### src/rtl/bcd_display_scheduler_pkg.sv
// rtl/bcd_display_scheduler_pkg.sv - shared encodings and widths for the BCD display scheduler
package bcd_display_scheduler_pkg;

   localparam int OP_W  = 5;
   localparam int BCD_W = 4;

   typedef enum logic [2:0] {
      ST_IDLE   = 3'd0,
      ST_CONV_A = 3'd1,
      ST_CAP_A  = 3'd2,
      ST_CONV_B = 3'd3,
      ST_CAP_B  = 3'd4
   } state_t;

   localparam logic [3:0] ANODE_0 = 4'b1110;
   localparam logic [3:0] ANODE_1 = 4'b1101;
   localparam logic [3:0] ANODE_2 = 4'b1011;
   localparam logic [3:0] ANODE_3 = 4'b0111;

   function automatic logic [3:0] anode_pattern(input logic [1:0] idx);
      case (idx)
         2'd0:    return ANODE_0;
         2'd1:    return ANODE_1;
         2'd2:    return ANODE_2;
         default: return ANODE_3;
      endcase
   endfunction

   function automatic logic digit_invalid(input logic [BCD_W-1:0] d);
      return d > 4'd9;
   endfunction

endpackage

### src/rtl/bcd_display_scheduler_refresh_scanner.sv
// rtl/bcd_display_scheduler_refresh_scanner.sv - free-running prescaler and digit index for display multiplexing
module refresh_scanner
   import bcd_display_scheduler_pkg::*;
#(
   parameter int REFRESH_DIV = 50000
) (
   input  logic       clk,
   input  logic       reset,
   output logic [1:0] index,
   output logic [3:0] anodos
);

   localparam int PRE_W = $clog2(REFRESH_DIV);
   localparam logic [PRE_W-1:0] PRE_LAST = PRE_W'(REFRESH_DIV - 1);

   logic [PRE_W-1:0] pre;

   always_ff @(posedge clk or posedge reset) begin
      if (reset) begin
         pre   <= '0;
         index <= 2'd0;
      end else if (pre == PRE_LAST) begin
         pre   <= '0;
         index <= index + 2'd1;
      end else begin
         pre   <= pre + PRE_W'(1);
      end
   end

   assign anodos = anode_pattern(index);

endmodule

### src/rtl/bcd_display_scheduler.sv
// rtl/bcd_display_scheduler.sv - shares one binary-to-BCD converter between two operands and scans four digits
module bcd_display_scheduler
   import bcd_display_scheduler_pkg::*;
#(
   parameter int REFRESH_DIV = 50000
) (
   input  logic             clk,
   input  logic             reset,
   input  logic [OP_W-1:0]  NbA,
   input  logic [OP_W-1:0]  NbB,
   input  logic             load,
   output logic [OP_W-1:0]  Nb_conv,
   input  logic [BCD_W-1:0] Decenas_in,
   input  logic [BCD_W-1:0] Unidades_in,
   output logic             busy,
   output logic             listo,
   output logic             err,
   output logic [3:0]       anodos,
   output logic [BCD_W-1:0] digito
);

   state_t state, state_next;

   logic [OP_W-1:0]  reg_a, reg_b;
   logic [BCD_W-1:0] stage_a_t, stage_a_u;
   logic [BCD_W-1:0] disp_a_t, disp_a_u, disp_b_t, disp_b_u;
   logic [1:0]       index;
   logic             accept;
   logic             capture_bad;

   assign accept      = (state == ST_IDLE) && load;
   assign capture_bad = digit_invalid(Decenas_in) || digit_invalid(Unidades_in);

   always_ff @(posedge clk or posedge reset) begin
      if (reset) state <= ST_IDLE;
      else       state <= state_next;
   end

   always_comb begin
      state_next = state;
      case (state)
         ST_IDLE:   if (load) state_next = ST_CONV_A;
         ST_CONV_A: state_next = ST_CAP_A;
         ST_CAP_A:  state_next = ST_CONV_B;
         ST_CONV_B: state_next = ST_CAP_B;
         ST_CAP_B:  state_next = ST_IDLE;
         default:   state_next = ST_IDLE;
      endcase
   end

   // B digits go straight into the display registers, which double as B staging,
   // so all four digits change on the same edge.
   always_ff @(posedge clk or posedge reset) begin
      if (reset) begin
         reg_a     <= '0;
         reg_b     <= '0;
         stage_a_t <= '0;
         stage_a_u <= '0;
         disp_a_t  <= '0;
         disp_a_u  <= '0;
         disp_b_t  <= '0;
         disp_b_u  <= '0;
         listo     <= 1'b0;
         err       <= 1'b0;
      end else begin
         listo <= 1'b0;
         if (accept) begin
            reg_a <= NbA;
            reg_b <= NbB;
            err   <= 1'b0;
         end
         if (state == ST_CAP_A) begin
            stage_a_t <= Decenas_in;
            stage_a_u <= Unidades_in;
            if (capture_bad) err <= 1'b1;
         end
         if (state == ST_CAP_B) begin
            disp_a_t <= stage_a_t;
            disp_a_u <= stage_a_u;
            disp_b_t <= Decenas_in;
            disp_b_u <= Unidades_in;
            listo    <= 1'b1;
            if (capture_bad) err <= 1'b1;
         end
      end
   end

   always_comb begin
      Nb_conv = '0;
      case (state)
         ST_CONV_A, ST_CAP_A: Nb_conv = reg_a;
         ST_CONV_B, ST_CAP_B: Nb_conv = reg_b;
         default:             Nb_conv = '0;
      endcase
   end

   assign busy = (state != ST_IDLE);

   refresh_scanner #(
      .REFRESH_DIV(REFRESH_DIV)
   ) u_scanner (
      .clk    (clk),
      .reset  (reset),
      .index  (index),
      .anodos (anodos)
   );

   always_comb begin
      digito = '0;
      case (index)
         2'd0:    digito = disp_a_u;
         2'd1:    digito = disp_a_t;
         2'd2:    digito = disp_b_u;
         default: digito = disp_b_t;
      endcase
   end

endmodule
### config.mk
export PLATFORM = ihp-sg13g2
export DESIGN_NAME = bcd_display_scheduler
export DESIGN_NICKNAME = d
export VERILOG_FILES = /design/src/rtl/bcd_display_scheduler_pkg.sv /design/src/rtl/bcd_display_scheduler_refresh_scanner.sv /design/src/rtl/bcd_display_scheduler.sv
export SDC_FILE = /design/constraint.sdc
export NUM_CORES = 1
export LEC_CHECK = 0
export BUFFER_PORTS_ARGS = -buffer_cell sg13g2_buf_2
export CAP_MARGIN = 30
export CORE_UTILIZATION = 55
export DETAILED_ROUTE_END_ITERATION = 10
export HOLD_SLACK_MARGIN = 0.12
export PLACE_DENSITY = 0.79
export RECOVER_POWER = 100
export SLEW_MARGIN = 20
export SYNTH_ARGS = -nofsm -noshare
export SYNTH_HDL_FRONTEND = slang
export SYNTH_SLANG_ARGS = --single-unit
### constraint.sdc
create_clock -name clk -period 1.9 [get_ports clk]
set_clock_uncertainty 0.05 [all_clocks]
set_input_delay 0.285 -clock clk [delete_from_list [all_inputs] [get_ports clk]]
set_output_delay 0.285 -clock clk [all_outputs]
set_load 0.005 [all_outputs]
# == Word level (Yosys, flattened, before mapping) ==
# Cells that the tools add are included.
# word_totals
ff_bits,57
out_inout_bits,16
elab_cells,44
# op_classes
add_sub_neg,2
magnitude_cmp,2
eq_ne,8
mux,12
reduce_logical,7
# ops
cell,count
4-bit one-hot mux with 3 select lines,2
16-bit by 1-bit adder with 16-bit output (second input constant),1
16-bit == test (second input constant),1
16-bit two-way mux,1
3-bit one-hot mux with 4 select lines,1
5-bit one-hot mux with 2 select lines,1
4-bit greater-than comparator (second input constant),2
3-bit by 2-bit == test with 1-bit output (second input constant),2
1-bit two-way mux,6
2-bit OR reduction,2
3-bit by 1-bit == test with 1-bit output (second input constant),1
3-bit == test (second input constant),1
3-bit zero test,1
3-bit two-way mux,1
3-bit nonzero test,1
2-bit by 1-bit adder with 2-bit output (second input constant),1
2-bit by 1-bit == test with 1-bit output (second input constant),1
2-bit == test (second input constant),1
2-bit zero test,1
2-bit != test (second input constant),1
1-bit logical AND,1
1-bit logical OR,1

# == Logic depth before layout (Yosys ltp) ==
# Gate-level depths: netlist (run 1).
# depth
word_depth,7
mapped_depth,6
ltp_nobuf,5

# == By module ==
# A second synthesis (run 1) with hierarchy kept.
# unflattened
hier_cells,214
area_unflattened_um2,4895.1
# modules_own_cells
module,n_inst,cells_each,area_each_um2,seq_area_each_um2
bcd_display_scheduler,1,133,3300.2,1910.6
refresh_scanner,1,81,1594.9,881.8

# == Least setup slack after synthesis (run 1) ==
# No wires, ideal clock.
# synth_timing
path_type,flip-flop to output port
startpoint,reg state[0]
endpoint,out Nb_conv[0]
arrival_time_ns,0.830
t_required_ns,1.565
path_slack_ns,0.735
stages_incl_launch_ff,6
path_buffers,0
cell_sequence,dfrbpq_1 -> nor2_1 -> nand2_1 -> inv_2 -> or2_1 -> a21o_1
# synth_between
elab_chain_len,3
elab_cells_between_ends,7
classes_between,eq/ne (4); mux (1); reduce/logical (2)
# synth_lines
element,line_no,source
"start, declared",bcd_display_scheduler.sv:22,"state_t state, state_next;"
"start signal, assigned",bcd_display_scheduler.sv:36,else state <= state_next;
3-bit == test (tied with other cells),bcd_display_scheduler.sv:90,case (state)
2-bit OR reduction,bcd_display_scheduler.sv:90,
5-bit one-hot mux with 2 select lines *,bcd_display_scheduler.sv:90,
"end, declared",bcd_display_scheduler.sv:12,"output logic [OP_W-1:0] Nb_conv,"
# Every way passes the cells marked *; elsewhere a longest branch is shown, timed or not.

# == Final worst setup path (run 1) ==
# layout_timing
startpoint,reg state[0]
endpoint,out Nb_conv[1]
# Same word-level chain as after synthesis.

==> results of run 1 <==
-- power groups by stage --
| stage | combinational (mW) | sequential (mW) | clock (mW) |
|---|---|---|---|
| final | 0.772 | 2.34 | 0.985 |
| after global routing | 0.849 | 2.38 | 1.06 |
| after CTS | 0.809 | 2.35 | 1.00 |
| after detailed placement | 0.782 | 2.36 | 0 |
| after global placement | 0.757 | 2.35 | 0 |
| after floorplan | 0.568 | 2.30 | 0 |
-- cell type report --
| cell class | count | area, um2 | area share, % |
|---|---|---|---|
| flip-flops and latches | 57 | 2792 | 49.45 |
| multi-input cells | 122 | 1667 | 29.53 |
| repair buffers | 70 | 705.8 | 12.50 |
| clock buffers | 17 | 391.9 | 6.941 |
| inverters | 9 | 50.80 | 0.8997 |
| clock inverters | 7 | 38.10 | 0.6748 |
-- worst min path at each step --
stage	start	end	slack [ns]	depth (start not counted)
after floorplan	u_scanner.pre[3]	u_scanner.pre[3]	0.21	1
after global routing	Decenas_in[0]	disp_b_t[0]	0.14	2
after CTS	Decenas_in[0]	disp_b_t[0]	0.14	2
after global placement	u_scanner.pre[3]	u_scanner.pre[3]	0.23	1
final	Decenas_in[0]	disp_b_t[0]	0.15	2
after detailed placement	u_scanner.pre[3]	u_scanner.pre[3]	0.23	1
-- placed cells by master, fill, tap and decap left out --
| master | Yosys | routed |
|---|---|---|
| dfrbpq_1 | 57 | 57 |
| nand3_1 | 4 | 4 |
| nor4_1 | 2 | 2 |
| buf_4 | 0 | 1 |
| nor4_2 | 1 | 1 |
| buf_8 | 2 | 16 |
| xor2_1 | 3 | 3 |
| or3_1 | 1 | 1 |
| a22oi_1 | 2 | 2 |
| dlygate4sd3_1 | 0 | 18 |
| nand4_1 | 2 | 2 |
| a21o_1 | 5 | 5 |
| nor3_1 | 4 | 4 |
| mux2_1 | 36 | 36 |
| a21oi_1 | 3 | 3 |
| nand2b_1 | 4 | 4 |
| or2_1 | 2 | 2 |
| buf_2 | 1 | 19 |
| nand3b_1 | 2 | 2 |
| and2_1 | 6 | 6 |
| nand2_1 | 9 | 9 |
| xnor2_1 | 12 | 12 |
| buf_1 | 4 | 33 |
| nor2b_1 | 3 | 3 |
| and4_1 | 1 | 1 |
| o21ai_1 | 5 | 5 |
| or4_1 | 2 | 2 |
| inv_2 | 1 | 1 |
| inv_1 | 8 | 15 |
| mux4_1 | 4 | 4 |
| nor2_1 | 9 | 9 |
-- stage by stage --
step           std cells  instance area [um2]  hold slack [ns]  utilization (%)  setup slack (ns)
2_1_floorplan        195                 4596           0.2105                -            0.3579
3_3_place_gp         240                 4953           0.2297            62.80            0.6229
3_5_place_dp         240                 4953           0.2296            62.80            0.5489
4_1_cts              282                 5677           0.1428            71.98            0.1883
5_1_grt              282                 5646           0.1404            71.59           0.05928
6_report             282                 5646           0.1522            71.59            0.1871
-- layer usage --
metal / vias to the layer above / track usage, % / routed length (um)
Metal5: - / 0 / 0
Metal4: 0 / 0.08937 / 134
Metal3: 30 / 11.28 / 3287
Metal2: 780 / 17.10 / 3853
Metal1: 899 / - / -
-- flip-flops by register name (all words and copies together), names as in the netlist --
signal           flops
u_scanner.index      2
disp_a_t             4
listo                1
reg_a                5
u_scanner.pre       16
disp_b_u             4
stage_a_t            4
err                  1
state                3
reg_b                5
disp_b_t             4
stage_a_u            4
disp_a_u             4
-- repair_timing --
action,CTS,global route
hold buffers,18,0
endpoints found under the hold margin,24,0
endpoints found under the setup margin,0,0
-- logic make-up after synthesis --
family	share of synthesized area (%)
multiplexers	17.53
flip-flops	60.76
buffers and inverters	2.961
AND/OR/NAND/NOR	10.58
XOR/XNOR	4.738
AO/OA/AOI/OAI	3.433
==> summary.md, run 1 <==
| Metric | Value |
|---|---|
| Status | `complete, but fails checks` |
| Failing checks | `max-fanout violations` |
| Synth warn | `1` |
| Max stage delay on crit path | `0.24 ns` |
| Worst-path clk slew | `0.03 ns` |
| Fmax | `583.8 MHz` |
| # clock sinks | `57` |
| Period utilization | `~90%` |
| Fin. Hold Viols | `0` |
| Largest net degree at the start of global routing | `17` |
| Critical Path RT | `~1.6 ns` |
| Remaining global-route overflow | `0` |
| Max capacitance violation total | `0` |
| R2R setup slack | `0.53 ns` |
| Post-route ant nets | `0` |
| First-pass GRT wire length | `11830 um` |
| Reg-to-reg startpoint | `u_scanner.pre[0]` |
| Avg Inst Size Synth | `23.57 um2` |
| Drt total wl | `7275 um` |
| Yosys top cell area share | `60.76%` |
| DR vias/cell | `6.060` |
| Clk network pwr share | `24.0%` |
| Delay-heaviest family, CP | `simple AND/OR/NAND/NOR gates` |
| Buffers and inverters on the worst path | `2` |
| Worst Reg-to-Reg Cells | `5` |
| RSZ-0062 raised after global routing | `no` |
| Gpl congestion | `0.5251` |
| Post-CTS resize count | `0` |
| Synth top area cells | `dfrbpq_1 61%, mux2_1 14%, xnor2_1 3.8%` |
| Post-synth top area cell | `dfrbpq_1` |
| Synth Cell Area | `approximately 4600 um2` |
| Rel. slew slack | `86.72%` |
| CP endpoint | `Nb_conv[1]` |
| IO Port Bufs | `36` |
| Placeable core area | `7887 um2` |
| Slowest CP cell | `dfrbpq_1` |
| Die Ht | `between 100 and 150 um` |
| Post-CTS setup buffers | `0` |
| Die area | `15980 um2` |
| Avg WL per Cell | `between 20 and 30 um` |
| Int Pwr | `3.312 mW` |
| Layout area overhead | `22.86%` |
| Sw Share | `between 15 and 20%` |
| Worst-path cell chain | `nor2_1 > nand2_1 > inv_2 > or2_1 > a21o_1 > buf_1` |
| Share of cells above drive strength 1 | `a little over an eighth` |
| Seq pwr share | `57.1%` |
| Crit path depth | `6` |
| PD cells | `726.3 nW/um2` |
| CP Class | `flop to output port` |
| Tot Pwr | `4.101 mW` |
| Crit path capture type | `output port` |
| Initial antenna violation count | `0` |
| Nets | `298` |
| Die Wd | `~130 um` |
| Tap Count | `0` |
| # setup viols final | `0` |
| Class of the worst hold path | `input port to flop` |
| Fill cells | `334` |
| Most common cell in the netlist | `dfrbpq_1` |
| Top FF cell, synth | `dfrbpq_1` |
| DR pass1 iterations | `4` |
| Starting Density | `58.27%` |
| Worst setup path start | `state[0]` |
| DPL Wire Length | `~5100 um` |
| # diodes | `0` |
| VDD IR max | `10.27 mV` |
| Max-fanout violation count | `1` |
| Worst skew pair latency | `~0.33 ns` |
| CP Data Arrival Time | `approximately 1.4 ns` |
| Mapped Cells | `195` |
| CTS tree | `built` |
| I/O pin total | `37` |
| Synth Register Bits | `57` |
| Gate power share | `18.8%` |
| Drt drc | `0` |
| P_sw | `0.7894 mW` |
| Minimum clock period | `1.713 ns` |
| Reg2Reg Capture Point | `u_scanner.index[1]` |
| LEAKAGE | `183.3 nW` |
| Vias in the first global route | `1845` |
| Initial DRC Count | `90` |
| H-tree levels | `4` |
| Setup TNS | `0 ns` |
| Number of buffers created by CTS | `17` |
| Count of cell types in the netlist | `29` |
| Worst-case clock buffer depth | `2` |
| Gr usage total | `6.947%` |
| Final Slew Violations | `0` |
| Worst Max-Slew Pin Slew | `0.3329 ns` |
| Critical Path Start Type | `flop` |
| Syn nets | `216` |
| Root buffer cell | `buf_4` |
| Top cells by count, synth | `57 x dfrbpq_1, 36 x mux2_1, 12 x xnor2_1` |
| Crit-path max FO | `8` |
| Vias post-DR | `1709` |
| FP Rows | `23` |
| Register area share after synthesis | `roughly 61%` |
(Power assumes the default switching activity.)
==> run 2, diff against run 1 <==
- CORE_UTILIZATION: 55 -> 51
- PLACE_DENSITY: 0.79 -> 0.77
- clock period: 1.9 -> 1.5 ns (I/O delays scaled with it)
==> run 2 against run 1 <==
Compared with the run above:
- the flow still finishes with violations (max-fanout violations)
- first-iteration DRC count up 18%
- non-clock buffer count up 5
- critical path depth down 1
- hold slack better by 0.013 ns
- sequential share of layout area down 0.49 points
- combinational power up 31%
- sequential power up 27%
- worst setup slack worse by 0.098 ns
- clock power up 27%
- global-route usage down 0.54 points
- flip-flop and latch count unchanged
- routed wire length down 0.18%
==> summary.md, run 2 (synthesized netlist as in run 1, its figures left out) <==
| Metric | Value |
|---|---|
| Status | `complete, but fails checks` |
| Failing checks | `max-fanout violations` |
| Final setup margin | `0.08950 ns (-0.09755 ns)` |
| Final Slew Violations | `0 (unchanged)` |
| Crit path capture type | `output port` |
| Max-fanout violation count | `1 (unchanged)` |
| Die Wd | `129.9 um (+2.8%)` |
| Gr busiest metal | `Metal2` |
| Critical Path Start Type | `flop` |
| Gr usage total | `6.410% (-0.54 points)` |
| GR Util Metal2 | `16.55% (-0.55 points)` |
| Class of the worst hold path | `input port to asynchronous set/reset pin` |
| Largest registers | `u_scanner.pre x16, reg_a x5, reg_b x5` |
| Worst setup path start | `state[0]` |
| Die Ht | `129.9 um (+2.8%)` |
| Vias in the first global route | `1837 (-0.43%)` |
| Most common cell after layout, fill and taps aside | `dfrbpq_1` |
| H-tree levels | `4 (unchanged)` |
| Max FFs per register | `16 (unchanged)` |
| Starting Density | `53.57% (-4.7 points)` |
| FP Rows | `24 (+4.3%)` |
| DPL Wire Length | `5170 um (+1.1%)` |
| Critical Path RT | `1.22 ns (-0.34 ns)` |
| Post-route ant nets | `0 (unchanged)` |
| Tot Pwr | `5.239 mW (+28%)` |
| VDD IR max | `17.68 mV (+72%)` |
| Metal4 GRT Util | `0% (-0.089 points)` |
| Share of cells above drive strength 1 | `15.68% (+2.2 points)` |
| Drt drc | `0 (unchanged)` |
| Minimum clock period | `approximately 1.4 ns` |
| Tap Count | `0 (unchanged)` |
| Avg WL per Cell | `25.30 um (-1.9%)` |
| I/O pin total | `37 (unchanged)` |
| First-pass GRT wire length | `11850 um (+0.19%)` |
| Layout area overhead | `24.24%` |
| IO Port Bufs | `36 (unchanged)` |
| Gpl congestion | `0.5106 (-2.8%)` |
| LEAKAGE | `227.4 nW (+24%)` |
| Fmax | `709.0 MHz` |
| Number of buffers created by CTS | `17 (unchanged)` |
| Most frequent cells in the layout | `55 x dfrbpq_1, 36 x mux2_1, 34 x buf_1` |
| Root buffer cell | `buf_4` |
| Worst skew pair latency | `0.33 ns (about the same)` |
| Drt total wl | `7262 um (-0.18%)` |
| Worst-path clk slew | `0.03 ns (about the same)` |
| Pre-CTS WS | `0.2084 ns (-0.3405 ns)` |
| Largest net degree at the start of global routing | `17 (unchanged)` |
| CP Class | `flop to output port` |
| Nets | `303 (+1.7%)` |
| Worst Max-Slew Pin Slew | `0.2948 ns (-0.03819 ns)` |
| Initial antenna violation count | `0 (unchanged)` |
| Fin. Hold Viols | `0 (unchanged)` |
| Metal3 GRT Util | `9.936% (-1.3 points)` |
| DR vias/cell | `5.955 (-1.7%)` |
| Max stage delay on crit path | `0.22 ns (-0.02 ns)` |
| Placeable core area | `8578 um2 (+8.8%)` |
| # diodes | `0 (unchanged)` |
| Initial DRC Count | `106 (+18%)` |
| Max capacitance violation total | `0 (unchanged)` |
| CTS tree | `built` |
| DR pass1 iterations | `4 (unchanged)` |
| Remaining global-route overflow | `0 (unchanged)` |
| Die area | `16880 um2 (+5.6%)` |
| # clock sinks | `57 (unchanged)` |
| Slowest CP cell | `dfrbpq_2` |
| Crit-path max FO | `8 (unchanged)` |
| R2R setup slack | `0.25 ns (-0.28 ns)` |
| PD cells | `917.5 nW/um2 (+26%)` |
| Most flops, register | `u_scanner.pre` |
| Reg-to-reg startpoint | `state[0]` |
| Worst-case clock buffer depth | `2 (unchanged)` |
| # setup viols final | `0 (unchanged)` |
| Vias post-DR | `1709 (unchanged)` |
| Period utilization | `94.03%` |
| Rel. slew slack | `88.24% (+1.5 points)` |
| Fill cells | `372 (+11%)` |
| CP Data Arrival Time | `1.14 ns (-0.24 ns)` |
| Worst-path cell chain | `xnor2_1 > nor2_1 > and2_1 > a21o_1 > buf_2` |
run 2: changes by cell type in the layout (fill, tap and decap cells not counted), sizes merged:
cell / previous run / this run
dlygate4sd3: 18 / 19
buf: 69 / 73
run 2: worst paths after layout:
check	end	depth (start not counted)
worst max-delay path	Nb_conv[1]	5
worst min-delay path	reg_b[0]	2
worst max register to register	disp_a_t[1]	6
worst min register to register	u_scanner.pre[12]	1
max in group asynchronous	disp_b_t[3]	4
min in group clk	u_scanner.pre[12]	1
run 2: layout make-up:
type	instances	area [um2]	share of cell area [%]
clock buffer	17	391.9	6.864
sequential	57	2796	48.97
clock inverter	7	38.10	0.6673
inverter	9	48.99	0.8580
timing repair buffer	75	756.6	13.25
multi-input combinational	122	1678	29.39
run 2: critical path: cells and delay by family (launching register included):
kind	cells	cell delay, ns
simple gates	2	0.32
buf+inv	1	0.08
flops	1	0.22
compound gates	1	0.08
xor+xnor	1	0.11
run 2: report_power, final:
part,switching (mW),internal [mW]
Clock,0.433,0.815
Combinational,0.359,0.652
Sequential,0.216,2.76
Total,1.01,4.23
run 2: metrics by stage:
stage               utilization, %  area (um2)  cells   TNS (ns)  hold WS [ns]
floorplan                        -        4596    195          0        0.2105
global route                 66.56        5710    287  -0.002090        0.1573
detailed placement           57.89        4966    240          0        0.2350
global placement             57.89        4966    240          0        0.2285
CTS                          66.65        5717    283          0        0.1686
finish                       66.56        5710    287          0        0.1647
run 2: routing by layer:
layer | vias to the layer above | routed length, um
Metal2 | 788 | 4085
Metal3 | 12 | 3138
Metal5 | - | 0
Metal4 | 0 | 38
Metal1 | 909 | -
run 2: what timing repair did:
action                     CTS  global route
setup buffers                0             4
resized for setup            3             3
pin swaps                    0             2
hold endpoints to repair    27             0
cloned                       0             0
setup endpoints to repair    5             4
hold buffers                19             0
==> run 3, diff against run 2 <==
- ABC_AREA: not set -> 1
- PLACE_DENSITY: 0.77 -> 0.78
==> run 3 against run 2 <==
Compared with the run above:
- the flow still finishes with violations (max-fanout violations)
- area after synthesis is 2.8% lower
- highest routed layer unchanged
- register-to-register slack worse by 0.15 ns
- combinational power is 11% lower
==> summary.md, run 3 <==
| Metric | Value |
|---|---|
| Status | `complete, but fails checks` |
| Failing checks | `max-fanout violations` |
| Period utilization | `93.33% (-0.71 points)` |
| Max capacitance violation total | `0 (unchanged)` |
| Int Pwr | `4.004 mW (-5.4%)` |
| Share of cells above drive strength 1 | `18.00% (+2.3 points)` |
| Cell mode on critical path | `nor3_2` |
| Sw Share | `20.72% (+1.5 points)` |
| Die area | `16530 um2 (-2.1%)` |
| Complex-gate fraction of the synthesized area | `9.422% (+6.0 points)` |
| Synth top area cells | `dfrbpq_1 63%, mux2_1 5.3%, inv_1 4.9%` |
| RSZ-0062 raised after global routing | `yes` |
| End-of-flow core utilization | `67.78% (+1.2 points)` |
| DPL Wire Length | `5478 um (+6.0%)` |
| Minimum clock period | `1.400 ns (-0.01061 ns)` |
| Root buffer cell | `buf_4` |
| Die Wd | `128.6 um (-1.0%)` |
| Most frequent cells in the layout | `55 x dfrbpq_1, 46 x inv_1, 36 x buf_2` |
| CTS tree | `built` |
| VDD IR max | `7.513 mV (-58%)` |
| Inst Count DP | `302 (+26%)` |
| CP Data Arrival Time | `1.56 ns (+0.42 ns)` |
| IO Port Bufs | `36 (unchanged)` |
| Drt total wl | `7501 um (+3.3%)` |
| Placeable core area | `8448 um2 (-1.5%)` |
| Largest registers | `u_scanner.pre x16, reg_a x5, reg_b x5` |
| Yosys top cell area share | `62.54% (+1.8 points)` |
| Nets | `366 (+21%)` |
| Register area share after synthesis | `62.54% (+1.8 points)` |
| Max FFs per register | `16 (unchanged)` |
| Clk network pwr share | `24.9% (+1.1 points)` |
| # diodes | `0 (unchanged)` |
| Gr usage total | `6.796% (+0.39 points)` |
| Syn nets | `266 (+23%)` |
| Die Ht | `128.6 um (-1.0%)` |
| Worst-path clk slew | `0.03 ns (about the same)` |
| Setup TNS | `0 ns (unchanged)` |
| Most flops, register | `u_scanner.pre` |
| LEAKAGE | `210.6 nW (-7.4%)` |
| Tap Count | `0 (unchanged)` |
| Most common cell after layout, fill and taps aside | `dfrbpq_1` |
| Worst-case clock buffer depth | `2 (unchanged)` |
| Synth Cell Area | `4465 um2 (-2.8%)` |
| Final Slew Violations | `0 (unchanged)` |
| Vias post-DR | `1940 (+14%)` |
| Top FF cell, synth | `dfrbpq_1` |
| Critical Path RT | `1.66 ns (+0.44 ns)` |
| Avg WL per Cell | `21.43 um (-15%)` |
| # setup viols final | `0 (unchanged)` |
| Initial antenna violation count | `0 (unchanged)` |
| Post-synth top area cell | `dfrbpq_1` |
| Vias in the first global route | `1967 (+7.1%)` |
| Drt drc | `0 (unchanged)` |
| Max stage delay on crit path | `0.20 ns (-0.02 ns)` |
| Critical Path Start Type | `flop` |
| Top cells by count, synth | `57 x dfrbpq_1, 40 x inv_1, 29 x nor2_1` |
| Worst Max-Slew Pin Slew | `0.3468 ns (+0.05208 ns)` |
| Layout area overhead | `28.24%` |
| Synth Register Bits | `57 (unchanged)` |
| Fin. Hold Viols | `0 (unchanged)` |
| DR vias/cell | `5.543 (-6.9%)` |
| Gate power share | `17.8% (-1.5 points)` |
| Class of the worst hold path | `input port to asynchronous set/reset pin` |
| XOR/XNOR Fraction of Synth Area | `2.276% (-2.5 points)` |
| Largest net degree at the start of global routing | `17 (unchanged)` |
| Most common cell in the netlist | `dfrbpq_1` |
| H-tree levels | `4 (unchanged)` |
| Synth warn | `1 (unchanged)` |
| Main combinational cell family by area after synthesis | `simple AND/OR/NAND/NOR gates` |
| First-pass GRT wire length | `12120 um (+2.3%)` |
| Simple-gate area share of the yosys netlist | `14.79% (+4.2 points)` |
| P_sw | `1.047 mW (+3.9%)` |
| Avg Inst Size Synth | `18.23 um2 (-23%)` |
| Rel. slew slack | `86.17% (-2.1 points)` |
| Mapped Cells | `245 (+26%)` |
| Worst skew pair latency | `0.32 ns (about the same)` |
| Seq pwr share | `57.4% (+0.5 points)` |
| Worst-path cell chain | `nand2_2 > nor3_2 > nand4_1 > nor3_2 > nand3_1 > nor3_2 > nand2_2 > nand2b_2 > nor2b_2` |
| Initial DRC Count | `106 (unchanged)` |
| Post-route ant nets | `0 (unchanged)` |
| Slowest CP cell | `nor3_2` |
| Count of cell types in the netlist | `22 (-24%)` |
| Mux cell area share after synthesis | `5.283% (-12 points)` |
| DR pass1 iterations | `4 (unchanged)` |
| Fmax | `714.3 MHz (+0.76%)` |
| Crit-path max FO | `4 (-4)` |
| Crit path capture type | `flop` |
| Max-fanout violation count | `1 (unchanged)` |
| Remaining global-route overflow | `0 (unchanged)` |
| Gpl congestion | `0.4820 (-5.6%)` |
| I/O pin total | `37 (unchanged)` |
| Finished Layout Cells | `350 (+22%)` |
| FP Rows | `24 (unchanged)` |
| CP Class | `flop to flop` |
| Number of buffers created by CTS | `17 (unchanged)` |
| Starting Density | `52.86% (-0.72 points)` |
| PD cells | `882.1 nW/um2 (-3.9%)` |
| # clock sinks | `57 (unchanged)` |
-- run 3: per-layer routing --
metal	wire length, um	track usage, %	up-vias
Metal5	0	0	-
Metal4	178	0	0
Metal3	2783	9.759	39
Metal2	4539	18.47	851
Metal1	-	-	1050
-- run 3: cell families after synthesis --
logic type,Yosys count
and+or+nand+nor,78
DFF,57
AOI/OAI and AO/OA,45
buffers and inverters,45
muxes,13
xor gates and xnor gates,7
-- run 3: power by group through the flow --
| stage | Combinational (mW) | Sequential (mW) | Clock, mW |
|---|---|---|---|
| floorplan | 0.561 | 2.86 | 0 |
| global placement | 0.837 | 2.91 | 0 |
| detailed placement | 0.871 | 2.92 | 0 |
| CTS | 0.903 | 2.90 | 1.29 |
| global route | 0.994 | 2.94 | 1.36 |
| finish | 0.897 | 2.90 | 1.26 |
-- run 3: stage by stage --
step | worst slack [ns] | instance area (um2) | power (mW) | hold WS [ns]
after floorplan | 0.01793 | 4465 | 3.425 | 0.2017
after global placement | 0.2382 | 4950 | 3.748 | 0.2162
after detailed placement | 0.1084 | 4950 | 3.786 | 0.2280
after CTS | 0.08678 | 5690 | 5.092 | 0.1612
after global routing | -0.01956 | 5726 | 5.288 | 0.1720
final | 0.1001 | 5726 | 5.051 | 0.1685
-- run 3: worst max-delay path: cells and delay by family, from the launching register on --
family           cells  cell delay, ns
DFF                  1            0.19
and+or+nand+nor      9            1.05
-- run 3: final cells by class --
class,instances,area [um2]
clock buffer,17,391.9
clock inverter,7,38.10
fill,399,2722
inverter,40,219.5
multi-input combinational,143,1419
sequential,57,2796
timing repair buffer,86,861.8
-- run 3: timing repair --
| item | CTS | global route |
|---|---|---|
| setup endpoints to repair | 0 | 3 |
| hold buffers | 19 | 0 |
| setup buffers | 0 | 5 |
| hold endpoints to repair | 28 | 0 |
| gates resized for setup | 0 | 3 |
-- run 3: path summary, 6_finish.rpt --
path / startpoint / to / slack [ns] / cells after the start
hold reg to reg: u_scanner.pre[7] / u_scanner.pre[7] / 0.24 / 1
setup reg to reg: u_scanner.pre[1] / u_scanner.pre[15] / 0.10 / 9
min in group clk: u_scanner.pre[7] / u_scanner.pre[7] / 0.24 / 1
setup / recovery: u_scanner.pre[1] / u_scanner.pre[15] / 0.10 / 9
hold / removal: reset / u_scanner.pre[10] / 0.17 / 3
max in group asynchronous: reset / err / 0.68 / 5
